--- src/rtl/instr_fetch_pkg.sv ---
// Shared types and default parameters for the instruction fetch unit.
package instr_fetch_pkg;

  typedef enum logic {
    LOAD = 1'b0,
    RUN  = 1'b1
  } fetch_state_e;

  localparam int unsigned DATA_W_DEF   = 32;
  localparam int unsigned ADDR_W_DEF   = 5;
  localparam int unsigned RESET_PC_DEF = 0;

endpackage

--- src/rtl/prog_mem.sv ---
// Single-clock program RAM: one write port, one registered read port, no reset.
module prog_mem #(
  parameter int unsigned DATA_W = 32,
  parameter int unsigned ADDR_W = 5
) (
  input  logic              clk,
  input  logic              we,
  input  logic [ADDR_W-1:0] waddr,
  input  logic [DATA_W-1:0] wdata,
  input  logic              re,
  input  logic [ADDR_W-1:0] raddr,
  output logic [DATA_W-1:0] rdata
);

  logic [DATA_W-1:0] mem [2**ADDR_W];
  logic [DATA_W-1:0] rdata_q;

  always_ff @(posedge clk) begin
    if (we) mem[waddr] <= wdata;
    if (re) rdata_q <= mem[raddr];
  end

  assign rdata = rdata_q;

endmodule

--- src/rtl/instr_fetch_unit.sv ---
// Instruction fetch unit: loads a program into RAM, then streams words
// sequentially with stall, redirect and wrap-around.
module instr_fetch_unit
  import instr_fetch_pkg::*;
#(
  parameter int unsigned DATA_W   = DATA_W_DEF,
  parameter int unsigned ADDR_W   = ADDR_W_DEF,
  parameter int unsigned RESET_PC = RESET_PC_DEF
) (
  input  logic              clk,
  input  logic              reset,
  input  logic              load_en,
  input  logic [ADDR_W-1:0] load_addr,
  input  logic [DATA_W-1:0] load_data,
  input  logic              run,
  input  logic              stall,
  input  logic              redirect_valid,
  input  logic [ADDR_W-1:0] redirect_pc,
  output logic              instr_valid,
  output logic [DATA_W-1:0] instr,
  output logic [ADDR_W-1:0] instr_pc,
  output logic              running
);

  fetch_state_e      state_q, state_d;
  logic [ADDR_W-1:0] fetch_pc_q, fetch_pc_d;
  logic [ADDR_W-1:0] instr_pc_q, instr_pc_d;
  logic              instr_valid_q, instr_valid_d;
  logic              running_q, running_d;
  logic              has_data_q, has_data_d;
  logic              mem_we, mem_re;
  logic [DATA_W-1:0] mem_rdata;

  always_comb begin
    state_d       = state_q;
    fetch_pc_d    = fetch_pc_q;
    instr_pc_d    = instr_pc_q;
    instr_valid_d = instr_valid_q;
    has_data_d    = has_data_q;
    mem_we        = 1'b0;
    mem_re        = 1'b0;
    unique case (state_q)
      LOAD: begin
        mem_we        = load_en & ~reset;
        instr_valid_d = 1'b0;
        if (run) state_d = RUN;
      end
      RUN: begin
        if (!run) begin
          state_d       = LOAD;
          instr_valid_d = 1'b0;
        end else if (redirect_valid) begin
          fetch_pc_d    = redirect_pc;
          instr_valid_d = 1'b0;
        end else if (!stall) begin
          mem_re        = ~reset;
          instr_pc_d    = fetch_pc_q;
          instr_valid_d = 1'b1;
          has_data_d    = 1'b1;
          fetch_pc_d    = fetch_pc_q + ADDR_W'(1);
        end
      end
    endcase
    running_d = (state_d == RUN);
  end

  // instr is the RAM's own read register; has_data_q masks it to zero
  // after reset since the RAM itself is never cleared.
  always_ff @(posedge clk) begin
    if (reset) begin
      state_q       <= LOAD;
      fetch_pc_q    <= ADDR_W'(RESET_PC);
      instr_pc_q    <= '0;
      instr_valid_q <= 1'b0;
      running_q     <= 1'b0;
      has_data_q    <= 1'b0;
    end else begin
      state_q       <= state_d;
      fetch_pc_q    <= fetch_pc_d;
      instr_pc_q    <= instr_pc_d;
      instr_valid_q <= instr_valid_d;
      running_q     <= running_d;
      has_data_q    <= has_data_d;
    end
  end

  prog_mem #(
    .DATA_W(DATA_W),
    .ADDR_W(ADDR_W)
  ) u_prog_mem (
    .clk  (clk),
    .we   (mem_we),
    .waddr(load_addr),
    .wdata(load_data),
    .re   (mem_re),
    .raddr(fetch_pc_q),
    .rdata(mem_rdata)
  );

  assign instr       = has_data_q ? mem_rdata : '0;
  assign instr_pc    = instr_pc_q;
  assign instr_valid = instr_valid_q;
  assign running     = running_q;

endmodule
--- config.mk ---
export PLATFORM = asap7
export DESIGN_NAME = instr_fetch_unit
export DESIGN_NICKNAME = d
export VERILOG_FILES = /design/src/rtl/instr_fetch_pkg.sv /design/src/rtl/prog_mem.sv /design/src/rtl/instr_fetch_unit.sv
export SDC_FILE = /design/constraint.sdc
export NUM_CORES = 1
export LEC_CHECK = 0
export BUFFER_PORTS_ARGS = -buffer_cell BUFx2_ASAP7_75t_R
export CAP_MARGIN = 30
export CORE_UTILIZATION = 64
export CORNER = TC
export CTS_BUF_LIST = BUFx8_ASAP7_75t_R
export DETAILED_ROUTE_END_ITERATION = 6
export PLACE_DENSITY = 0.88
export SYNTH_ARGS = -nofsm -noshare
export SYNTH_HDL_FRONTEND = slang
export SYNTH_SLANG_ARGS = --single-unit
--- constraint.sdc ---
# times in ps, capacitances in fF
create_clock -name clk -period 370 [get_ports clk]
set_clock_uncertainty 15 [all_clocks]
set_input_delay 55.5 -clock clk [delete_from_list [all_inputs] [get_ports clk]]
set_output_delay 55.5 -clock clk [all_outputs]
set_load 0.5 [all_outputs]
# [Yosys cells after proc, flatten, opt, wreduce, memory -nomap -nowiden]
# Memory sizes are Yosys's and may differ from the RTL's. A register that Yosys moved wholly into a read port is not among the register bits.
# Index checks and enable logic that the tools add are counted.
# Widths: inputs -> output; s select.
[op_classes] muxes=15 reduce_logical=2 n_div=0 n_addsub=1 mul=0 n_shift=0 magnitude_cmp=0 bitwise=5 eq_ne=2
[op_table] cell="$mux 32" count=1
[op_table] cell="$mux 1" count=11
[op_table] cell="$mux 5" count=2
[op_table] cell="$add 5x1->5 const B" count=1
[op_table] cell="$ne 4x4->1 const B" count=1
[op_table] cell="$not 1->1" count=4
[op_table] cell="$reduce_and 4->1" count=1
[op_table] cell="$reduce_and 3->1" count=1
[op_table] cell="$ne 2x1->1 const B" count=1
[op_table] cell="$pmux 1 s2" count=1
[op_table] cell="$and 1x1->1" count=1
[totals] ramBits=1024 reg_bits=13 in_bits=48 latch_bits=0 mem_count=1 mem_bits_ro=0 out_inout_bits=39 word_cells=31
[memory_table] name="u_prog_mem.mem" words=32 word_bits=32 read_ports=1 rd_clocked_by_memory_dff=1 write_ports=1 line_no="prog_mem.sv:15" text="logic [DATA_W-1:0] mem [2**ADDR_W];"

# [Longest topological paths before layout]
# Gate-level depths: netlist of the first run.
[logic_depth] ltp_word=5 mapped_depth=9 mapped_depth_nobuf=6

# [Hierarchy]
# Synthesis of the first run repeated with hierarchy kept, for this count alone.
[hier_totals] cells_unflattened=5450 hier_area_um2=696.035
[by_module_without_submodules] mod="prog_mem" area_per_inst_um2=683.233 cells_per_inst=5336 n_inst=1
[by_module_without_submodules] mod="instr_fetch_unit" area_per_inst_um2=12.801 cells_per_inst=114 n_inst=1

# [Least setup slack after synthesis of the first run]
# OpenSTA, ideal clock, no wires.
[synth_path] path_type="register to register" startpoint="register fetch_pc_q[2]" endpoint="register u_prog_mem.rdata_q[3] (netlist: u_prog_mem.rdata[3]) (read register of u_prog_mem.mem)" period_less_slack_ps=317.1 path_buffers=2 stages_incl_launch_ff=8 setup_slack_ps=52.9 setup_ps=6.8 arrival_ps=295.3 path_cell_list="DFFHQNx1 > BUFx2 > NOR2x1 > BUFx2 > OA211x2 > OR5x1 > AO21x1 > OA211x2"
[synth_lines] element="start: declaration" line_no="instr_fetch_unit.sv:26" text="logic [ADDR_W-1:0] fetch_pc_q, fetch_pc_d;"
[synth_lines] element="start signal: assignment" line_no="instr_fetch_unit.sv:72" text="fetch_pc_q <= ADDR_W'(RESET_PC);"
[synth_lines] element="start signal: assignment" line_no="instr_fetch_unit.sv:79" text="fetch_pc_q <= fetch_pc_d;"
[synth_lines] element="end: declaration" line_no="prog_mem.sv:16" text="logic [DATA_W-1:0] rdata_q;"

==> summary.md, run 1 <==
| Metric | Value |
|---|---|
| DRC | 0 |
| Hold_ws | 5.95 ps |
| GR peak layer | M2 |
| Post-Route WL | 16.5 mm |
| Iteration-0 DRC count of the detailed router | ~1.6k |
| Critical path required time | 443 ps |
| Final setup vio count | 15 |
| Crit path DAT | 458 ps |
| Flops & latches, synth | roughly 1.1k |
| Rel. slew slack | between 40% and 50% |
| Synth Cell Area | 704 sq um |
| Drt first pass iters | 4 |
| Initial core utilization | 64.6% |
| Antenna Nets Post-Route | 0 |
| Pins Over Slew Limit | 0 |
| Synthesized area per cell | 0.126 sq um |
| Gr ovfl total | 0 |
| Ports | 87 |
| Fin area | 740 sq um |
| Core Area | between 1000 and 1500 sq um |
| Vias | just under 50k |
| Clock insertion delay at the later pin of the skew report | 101 ps |
| Root Driver | BUFx8 |
| Layout fillers | 4970 |
| CTS tree | done |
| Hold/Removal Path Class | in2reg |
| Main synth FF type | DFFHQNx1 |
| Largest net degree at the start of global routing | 67 |
| Ant diodes | 0 |
| Placed Area | between 700 and 800 sq um |
| Layout area overhead | 5.03% |
| Critical path type | reg2reg |
| Total area of sequential cells | 312 sq um |
| Non-filler instance count after layout | ~5.9k |
| H-Tree Depth | 3 |
| Post-Syn Instances | 5574 |
| Multi-input logic area | 338 sq um |
| Share of cells above drive strength 1 | between 20% and 30% |
| Number of distinct library cells after synthesis | 34 |
| Slowest-stage cell, CP | DFFHQNx3 |
| Crit path cell chain | BUFx6f -> BUFx10 -> AND2x2 -> AO21x1 -> AO222x2 -> AOI211x1 -> OR3x1 -> OA211x2 |
| Final Hold Viols | 0 |
| Failing checks | setup timing |
| Placed insts | 5628 |
| First-pass GRT wire length | 24.4 mm |
| PwrDens | 12800 nW/um^2 |
| Clock Path Buffers | 3 |
| Post-synthesis async set-or-reset flop share | 0% |
| Die Y-Extent | 35.2 um |
| Number of max-cap violations | 0 |
| YS warnings | 1 |
| Worst setup margin | -15.0 ps |
| Tot GR Track Use | 15.6% |
| Die ar. | 1240 sq um |
| Vias/cell | roughly 8.3 |
| Max VDD drop | 4.84 mV |
| Nets | 5531 |
| Buf/Inv on CP | 2 |
| Grt M4 use | 3.56% |
| FF-to-FF setup slack | -15 ps |
| Total power | approximately 9.5 mW |
| Row count | 122 |
| Syn_nets | about 5.6k |
| Hpwl dp | slightly above 10 mm |
| Achievable frequency | 2600 MHz |
| Seq/Total Area, Yosys | 44.3% |
| Clock transition at the registers of the reported paths | 16 ps |
| Gpl congestion | slightly below 0.6 |
| Routed WL per cell | 2.80 um |
| Top delay family on crit path | compound AO/OA/AOI/OAI gates |
| Crit path capture type | flip-flop |
| Leak | about 660 nW |
| CTS sink cnt | 1069 |
| CP Launch Type | flip-flop |
| Die width | 35.2 um |
| Fin crit share | 104% |
| Worst Tran Pin Value | 186 ps |
| PortBufs | 86 |
| Crit path largest cell delay | 73 ps |
| Vias in the first global route | around 43k |
| Grt M2 use | 37.0% |
| Setup TNS | -117 ps |
| Global Route M3 Usage | 32.7% |
| Status | finished with violations |
| Cts bufs inserted | 121 |
| Crit path max fanout | 66 |
| Minimum clock period | approximately 390 ps |
-- power breakdown --
group	total (mW)	switching, mW	internal, mW	leakage [nW]
clock	2.73	1.22	1.51	41.2
combinational	1.83	0.710	1.12	381
sequential	4.93	0.490	4.44	240
-- final cells by class --
class | instances | share of cell area, %
Tap cell | 306 | 1.21
Inverter | 351 | 2.10
Clock buffer | 163 | 3.85
Timing Repair Buffer | 311 | 4.63
Sequential cell | 1069 | 42.2
Clock inverter | 59 | 0.408
Multi-Input combinational cell | 3629 | 45.7
-- synthesized netlist by cell type, types with 15 or more instances --
library cell  count  area, sq um
AO221x1          20         2.92
AOI211x1         16         2.80
AND3x1           46         4.02
OR3x1           114         9.97
BUFx2           453         33.0
NOR2x1         1061         92.8
OA211x2         347         40.5
NAND2x1         327         28.6
OR2x2            30         2.62
DFFHQNx1       1069          312
AO222x2          20         3.50
OR4x1            16         1.63
AOI22x1          17         2.48
AOI21x1          15         1.75
OAI21x1          22         2.57
AND2x2          221         19.3
BUFx3            67         5.86
OA21x2           47         4.80
INVx1           349         15.3
AO21x1         1256          110
-- worst paths after layout --
| kind | from | endpoint | cells past startpoint |
|---|---|---|---|
| worst max-delay path | fetch_pc_q[0]$_SDFFE_PP0P_ | u_prog_mem.rdata[0]$_DFFE_PP_ | 8 |
| worst min-delay path | load_data[14] | u_prog_mem.mem[13][14]$_DFFE_PP_ | 2 |
| worst max register to register | fetch_pc_q[0]$_SDFFE_PP0P_ | u_prog_mem.rdata[0]$_DFFE_PP_ | 8 |
| worst min register to register | u_prog_mem.mem[8][8]$_DFFE_PP_ | u_prog_mem.mem[8][8]$_DFFE_PP_ | 2 |
-- metal layers --
layer | wire [um] | vias to the layer above
M3 | 8040 | 3895
M5 | 479 | 8
M2 | 5190 | 26000
M1 | - | 18300
M4 | 2750 | 368
M7 | 0 | -
M6 | 6 | 0
-- layout by cell type (no fill, tap or decap), types with 78 or more instances in the layout --
| master | instances |
|---|---|
| NAND2x1 | 327 |
| OA211x2 | 347 |
| AO21x1 | 1256 |
| DFFHQNx1 | 1064 |
| INVx1 | 388 |
| BUFx2 | 118 |
| NOR2x1 | 1060 |
| OR3x1 | 114 |
| BUFx8 | 163 |
| BUFx6f | 78 |
| BUFx3 | 83 |
| AND2x2 | 221 |
-- kinds of logic (layout without fill, tap and decap cells) --
logic type	after synthesis	count (layout)	synth area share, %
AOI/OAI and AO/OA	1789	1789	24.9
buffers and inverters	876	884	7.81
DFF	1069	1069	44.3
and+or+nand+nor	1840	1840	23.0
-- registers in the layout (all words and copies together), names as in the netlist --
| signal | flops |
|---|---|
| instr_valid | 1 |
| u_prog_mem.rdata | 32 |
| instr_pc | 5 |
| has_data_q | 1 |
| fetch_pc_q | 5 |
| u_prog_mem.mem | 1024 |
| running | 1 |
-- timing repair --
| item | CTS | global route |
|---|---|---|
| setup buffers | 2 | 4 |
| gates resized for setup | 1 | 17 |
| hold buffers | 32 | 0 |
| endpoints found under the hold margin | 84 | 0 |
| pin swaps | 0 | 10 |
| setup endpoints to repair | 21 | 24 |
-- per-stage QoR --
stage          utilization, %  worst slack (ps)
3_3_place_gp             64.6              5.04
3_5_place_dp             64.6              3.27
4_1_cts                  67.7              2.96
5_1_grt                  67.8             -18.1
2_1_floorplan               -              52.9
6_report                 67.8             -15.0
Power figures use the tool's default switching activity.
==> run 2, diff against run 1 <==
BUFFER_PORTS_ARGS = default   (was -buffer_cell BUFx2_ASAP7_75t_R)
CORE_UTILIZATION = 65   (was 64)
DONT_BUFFER_PORTS = 1   (was default)
PLACE_DENSITY = 0.89   (was 0.88)
==> run 2 against run 1 <==
Compared with the run above:
- the flow still finishes with violations (setup timing)
- count of clock-buffer cells in the layout decreased by 12
- routed wire length up 1.8%
- register-to-register slack about the same
- combinational power is essentially flat
- highest routed layer unchanged
==> summary.md, run 2 (synthesis results as in run 1) <==
| Metric | Value |
|---|---|
| Crit path DAT | 458 ps |
| Hold Crit Start | load_data[27] |
| Post-Route WL | 16.8 mm |
| Vias/cell | 8.43 |
| Clock transition at the registers of the reported paths | between 15 and 20 ps |
| Most frequent cells in the layout | 1256 x AO21x1, 1064 x DFFHQNx1, 1061 x NOR2x1 |
| Slowest-stage cell, CP | DFFHQNx3 |
| PwrDens | 12800 nW/um^2 |
| FF-to-FF setup slack | -16 ps |
| Clock insertion delay at the later pin of the skew report | roughly 110 ps |
| Rel. slew slack | 47.5% |
| Setup TNS | -24.2 ps |
| Crit path capture type | flip-flop |
| Drt first pass iters | 5 |
| Share of cells above drive strength 1 | 20.3% |
| Core Area | 1070 sq um |
| Top reg by flops | u_prog_mem.mem |
| Ports | 87 |
| Critical path required time | 442 ps |
| Die ar. | 1220 sq um |
| Setup crit start | fetch_pc_q[1]$_SDFFE_PP0P_ |
| Crit path largest cell delay | 85 ps |
| Crit path max fanout | 75 |
| Vias in the first global route | 43.0k |
| Row count | roughly 120 |
| Failing checks | setup timing |
| Worst setup margin | -15.7 ps |
| DRC | 0 |
| Status | finished with violations |
| Layout area overhead | 3.97% |
| Antenna Nets Post-Route | 0 |
| Minimum clock period | 386 ps |
| Nets | 5470 |
| Reg-to-Reg End | fetch_pc_q[4]$_SDFFE_PP0P_ |
| Final setup vio count | 3 |
| Worst Tran Pin Value | 168 ps |
| Tot GR Track Use | 16.0% |
| CTS tree | done |
| Cell mode on critical path | BUFx2 |
| Root Driver | BUFx8 |
| CP Launch Type | flip-flop |
| Vias | 49.0k |
| Reg2reg start | fetch_pc_q[1]$_SDFFE_PP0P_ |
| Initial core utilization | 65.6% |
| Leak | 650 nW |
| Crit path cell chain | BUFx3 -> BUFx16f -> OR3x1 -> OR2x2 -> AO21x1 -> AOI21x1 -> BUFx2 -> OA211x2 -> BUFx2 |
| Hold/Removal Path Class | in2reg |
| Iteration-0 DRC count of the detailed router | 1288 |
| WHS Endpoint | u_prog_mem.mem[6][27]$_DFFE_PP_ |
| Clock Path Buffers | 3 |
| Cts bufs inserted | 118 |
| Fin crit share | 104% |
| Hpwl dp | 10.3 mm |
| Routed WL per cell | 2.89 um |
| Largest net degree at the start of global routing | 151 |
| Critical path type | reg2reg |
| First-pass GRT wire length | 24.6 mm |
| Ant diodes | 0 |
| Die width | 34.9 um |
| RSZ-0062 raised after global routing | true |
| Commonest non-fill, non-tap cell in the layout | AO21x1 |
| Die Y-Extent | 34.9 um |
| H-Tree Depth | 3 |
| Gpl congestion | 0.591 |
| Pins Over Slew Limit | 0 |
| Place WS | 13.2 ps |
| Gr ovfl total | 0 |
| Worst R2R Path Depth | 9 |
| Final Hold Viols | 0 |
| Max VDD drop | around 8.1 mV |
| Number of flip-flops in the largest register | 1024 |
| PortBufs | 0 |
| CTS sink cnt | between 1k and 1.5k |
| Number of max-cap violations | 0 |
| Achievable frequency | 2590 MHz |
| Hold Crit Depth | 2 |
run 2: final cells by class:
class	instances	area [sq um]
clock inverters	55	2.80
fillers	4905	342
repair buffers	253	29.2
inverters	351	15.5
well taps	303	8.84
multi-input cells	3629	338
flip-flops and latches	1069	312
clock buffers	151	26.4
run 2: worst max path at each step:
stage | to | slack [ps]
after floorplan | u_prog_mem.rdata[3]$_DFFE_PP_ | 53
after global placement | u_prog_mem.rdata[25]$_DFFE_PP_ | 11
after detailed placement | u_prog_mem.rdata[25]$_DFFE_PP_ | 13
after CTS | instr[25] | 6
after global routing | fetch_pc_q[4]$_SDFFE_PP0P_ | -14
final | fetch_pc_q[4]$_SDFFE_PP0P_ | -16
run 2: through the flow:
step	instance area [sq um]	util, %	hold WS [ps]	power [mW]	std cells
2_1_floorplan	704	-	37.6	6.62	5574
3_3_place_gp	697	64.9	33.6	6.72	5529
3_5_place_dp	697	64.9	33.7	6.76	5529
4_1_cts	731	68.1	0.0983	9.32	5807
5_1_grt	732	68.2	0.375	9.56	5811
6_report	732	68.2	5.43	9.36	5811
run 2: what timing repair did:
| item | 4_1_cts | 5_1_grt |
|---|---|---|
| endpoints found under the hold margin | 1037 | 0 |
| setup endpoints to repair | 3 | 16 |
| hold buffers | 72 | 0 |
| resized for setup | 1 | 2 |
| pin swaps | 0 | 3 |
| gates cloned | 0 | 2 |
| setup buffers | 0 | 2 |
run 2: power breakdown:
part | switching, mW | internal (mW) | total, mW
clock | 1.20 | 1.40 | 2.60
combinational | 0.706 | 1.11 | 1.82
sequential | 0.498 | 4.44 | 4.94
run 2: per-layer routing:
metal / global-route usage [%] / vias to the layer above / routed length, um
M4: 4.35 / 391 / 2930
M3: 33.1 / 4261 / 8120
M7: 0 / - / 0
M5: 3.05 / 4 / 485
M1: - / 18200 / -
M6: 0 / 0 / 9
M2: 37.3 / 26100 / 5220
run 2: critical path, delay by kind of cell, from the launching register on:
kind | cells | cell delay [ps]
AOI/OAI and AO/OA | 3 | 67
and+or+nand+nor | 2 | 77
DFF | 1 | 85
buffers and inverters | 4 | 103
==> run 3, diff against run 2 <==
--- a/config.mk
+++ b/config.mk
@@ -15,3 +15,5 @@
 export SYNTH_ARGS = -nofsm -noshare
 export SYNTH_HDL_FRONTEND = slang
+export SYNTH_HIERARCHICAL = 1
+export SYNTH_MINIMUM_KEEP_SIZE = 0
 export SYNTH_SLANG_ARGS = --single-unit
==> constraint.sdc (replaced) <==
# times in ps, capacitances in fF
create_clock -name clk -period 370 [get_ports clk]
set_clock_uncertainty 15 [all_clocks]
set_input_delay 37 -clock clk [delete_from_list [all_inputs] [get_ports clk]]
set_output_delay 37 -clock clk [all_outputs]
set_load 0.5 [all_outputs]
==> run 3 against run 2 <==
Compared with the run above:
- the run still ends with setup timing unresolved
- setup slack better by 6.0 ps
- core utilization up 1.4 points
- first-iteration DRC count is 6.7% higher
- sequential share of layout area is 0.24 points lower
- routed wire length fell by 4.6%
- flip-flop and latch count unchanged
- critical path depth stayed put
- register-to-register slack improved by 6 ps
- global-route usage fell by 0.71 points
- die area is 1.1% lower
- final area increased by 0.52%
==> summary.md, run 3 <==
| Metric | Value |
|---|---|
| Crit path capture type | flip-flop |
| Iteration-0 DRC count of the detailed router | about 1.4k |
| Largest net degree at the start of global routing | 87 |
| Rel. slew slack | 51.1% |
| Reg2reg start | fetch_pc_q[0]$_SDFFE_PP0P_ |
| Reg-to-Reg End | u_prog_mem/rdata[26]$_DFFE_PP_ |
| Non-filler instance count after layout | 5823 |
| Ports | 87 |
| Commonest non-fill, non-tap cell in the layout | DFFHQNx1 |
| Post-synthesis async set-or-reset flop share | 0% |
| Top reg by flops | u_prog_mem/mem |
| Hold Crit Start | load_data[4] |
| Gpl congestion | about 0.59 |
| Number of max-cap violations | 0 |
| H-Tree Depth | 3 |
| YS warnings | 33 |
| Top cells by area, synth | DFFHQNx1 45%, AO21x1 13%, NOR2x1 13%, NAND2x1 9.4%, OA211x2 4.9% |
| Die ar. | between 1000 and 1500 sq um |
| Vias/cell | between 8 and 9 |
| Vias | 48.3k |
| Row count | 120 |
| Top-area cell type share of the netlist area | 44.8% |
| Failing checks | setup timing |
| Max VDD drop | slightly below 8 mV |
| Crit path max fanout | 30 |
| Gr ovfl total | 0 |
| Critical path type | reg2reg |
| Synth top cells by count | 1069 x DFFHQNx1, 1055 x AO21x1, 1029 x NOR2x1 |
| Placed insts | 5413 |
| Final setup vio count | 8 |
| Number of distinct library cells after synthesis | 33 |
| Setup TNS | -40.0 ps |
| Pins Over Slew Limit | 0 |
| Vias in the first global route | 42.7k |
| PwrDens | 12500 nW/um^2 |
| PortBufs | 0 |
| Nets | 5478 |
| Top-count cell post-synth | DFFHQNx1 |
| Root Driver | BUFx8 |
| CTS sink cnt | roughly 1.1k |
| Post-Syn Instances | between 5k and 6k |
| Clock transition at the registers of the reported paths | 15 ps |
| Worst setup margin | -9.68 ps |
| Hold/Removal Path Class | in2reg |
| Synthesized area per cell | 0.128 sq um |
| DRC | 0 |
| Flops & latches, synth | 1069 |
| Ant diodes | 0 |
| Syn_nets | 5498 |
| Drt first pass iters | 4 |
| Seq/Total Area, Yosys | roughly 45% |
| Achievable frequency | 2630 MHz |
| Most frequent cells in the layout | 1069 x DFFHQNx1, 1055 x AO21x1, 1029 x NOR2x1 |
| Clock Path Buffers | 3 |
| Post-synth top area cell | DFFHQNx1 |
| Minimum clock period | 380 ps |
| Crit path DAT | 456 ps |
| Fin crit share | 103% |
| Worst Tran Pin Value | about 160 ps |
| Final Hold Viols | 0 |
| RSZ-0062 raised after global routing | true |
| Antenna Nets Post-Route | 0 |
| Status | finished with violations |
| Worst R2R Path Depth | 9 |
| FF-to-FF setup slack | -10 ps |
| Share of cells above drive strength 1 | 18.8% |
| Post-Route WL | 16.0 mm |
| CTS tree | done |
| Clock insertion delay at the later pin of the skew report | 99 ps |
| Routed WL per cell | between 2 and 3 um |
| WHS Endpoint | u_prog_mem/mem[31][4]$_DFFE_PP_ |
| Main synth FF type | DFFHQNx1 |
| Die Y-Extent | between 30 and 40 um |
| CP Launch Type | flip-flop |
| Critical path required time | 446 ps |
| Initial core utilization | about two thirds |
| Cts bufs inserted | 119 |
| Layout area overhead | 5.77% |
| Synth Cell Area | 696 sq um |
| Hold Crit Depth | 3 |
| Leak | between 600 and 700 nW |
| Number of flip-flops in the largest register | 1024 |
| First-pass GRT wire length | 23.5 mm |
| Die width | 34.7 um |
| Hpwl dp | 9.44 mm |
| Core Area | 1060 sq um |
| Tot GR Track Use | about 15% |
[run 3: cell count changes after synthesis, sizes merged, moves of 35 or more]
cell / delta
AND2: -156
OA21: -46
OR4: +114
NAND2: +418
AO33: +112
AND3: -35
OR3: -102
OA211: -52
AO21: -201
[run 3: where the power goes]
part | total (mW) | switching, mW | internal [mW]
registers | 4.94 | 0.499 | 4.44
logic | 1.59 | 0.649 | 0.943
clock network | 2.68 | 1.20 | 1.48
[run 3: worst max path at each step]
stage	startpoint	to	slack (ps)	cells after the start
CTS	fetch_pc_q[1]$_SDFFE_PP0P_	u_prog_mem/rdata[29]$_DFFE_PP_	0.9	7
detailed placement	fetch_pc_q[2]$_SDFFE_PP0P_	u_prog_mem/rdata[27]$_DFFE_PP_	-2	8
global route	fetch_pc_q[0]$_SDFFE_PP0P_	u_prog_mem/rdata[29]$_DFFE_PP_	-11	9
floorplan	fetch_pc_q[2]$_SDFFE_PP0P_	u_prog_mem/rdata[14]$_DFFE_PP_	30	8
global placement	fetch_pc_q[2]$_SDFFE_PP0P_	u_prog_mem/rdata[29]$_DFFE_PP_	-6	8
finish	fetch_pc_q[0]$_SDFFE_PP0P_	u_prog_mem/rdata[26]$_DFFE_PP_	-10	9
[run 3: routing by layer]
layer,vias to the layer above,wire [um],global-route usage [%]
M1,18100,-,-
M2,25900,5080,35.5
M3,4029,7910,32.2
M4,334,2620,3.71
M5,6,378,2.70
M6,0,10,0
M7,-,0,0.0139
[run 3: stage by stage]
step | instance area, sq um | utilization (%) | setup WS, ps | hold slack [ps] | power, mW
floorplan | 696 | - | 30.3 | 16.7 | 6.39
global placement | 688 | 65.0 | -6.41 | 17.8 | 6.45
detailed placement | 688 | 65.0 | -1.50 | 18.3 | 6.49
CTS | 731 | 69.0 | 0.895 | 0.0229 | 9.16
global route | 736 | 69.6 | -11.5 | 0.946 | 9.40
finish | 736 | 69.6 | -9.68 | 5.20 | 9.20
[run 3: logic make-up after synthesis]
group	synth area share, %
flops	44.8
simple gates	26.1
compound gates	21.1
buf+inv	8.06
[run 3: worst max-delay path, stage by stage, from the launching register on]
cell and delay [ps]:
DFFHQNx1 65, INVx4 23, BUFx6f 28, INVx11 19
BUFx6f 45, NAND2x1 14, AO33x2 44, OR4x1 37
AND5x1 25, AO21x1 22
[run 3: repair_timing]
item	CTS	global route
cloned	0	9
pin swaps	1	12
hold endpoints to repair	1054	2
resized for setup	1	33
setup buffers	1	19
hold buffers	166	2
endpoints found under the setup margin	9	37
[run 3: final cells by class]
class	instances	area [sq um]
multi-input combinational	3524	329
inverter	352	15.7
fill	4667	322
clock buffer	160	28.0
clock inverter	53	2.54
sequential	1069	312
timing repair buffer	364	40.8
tap	301	8.78
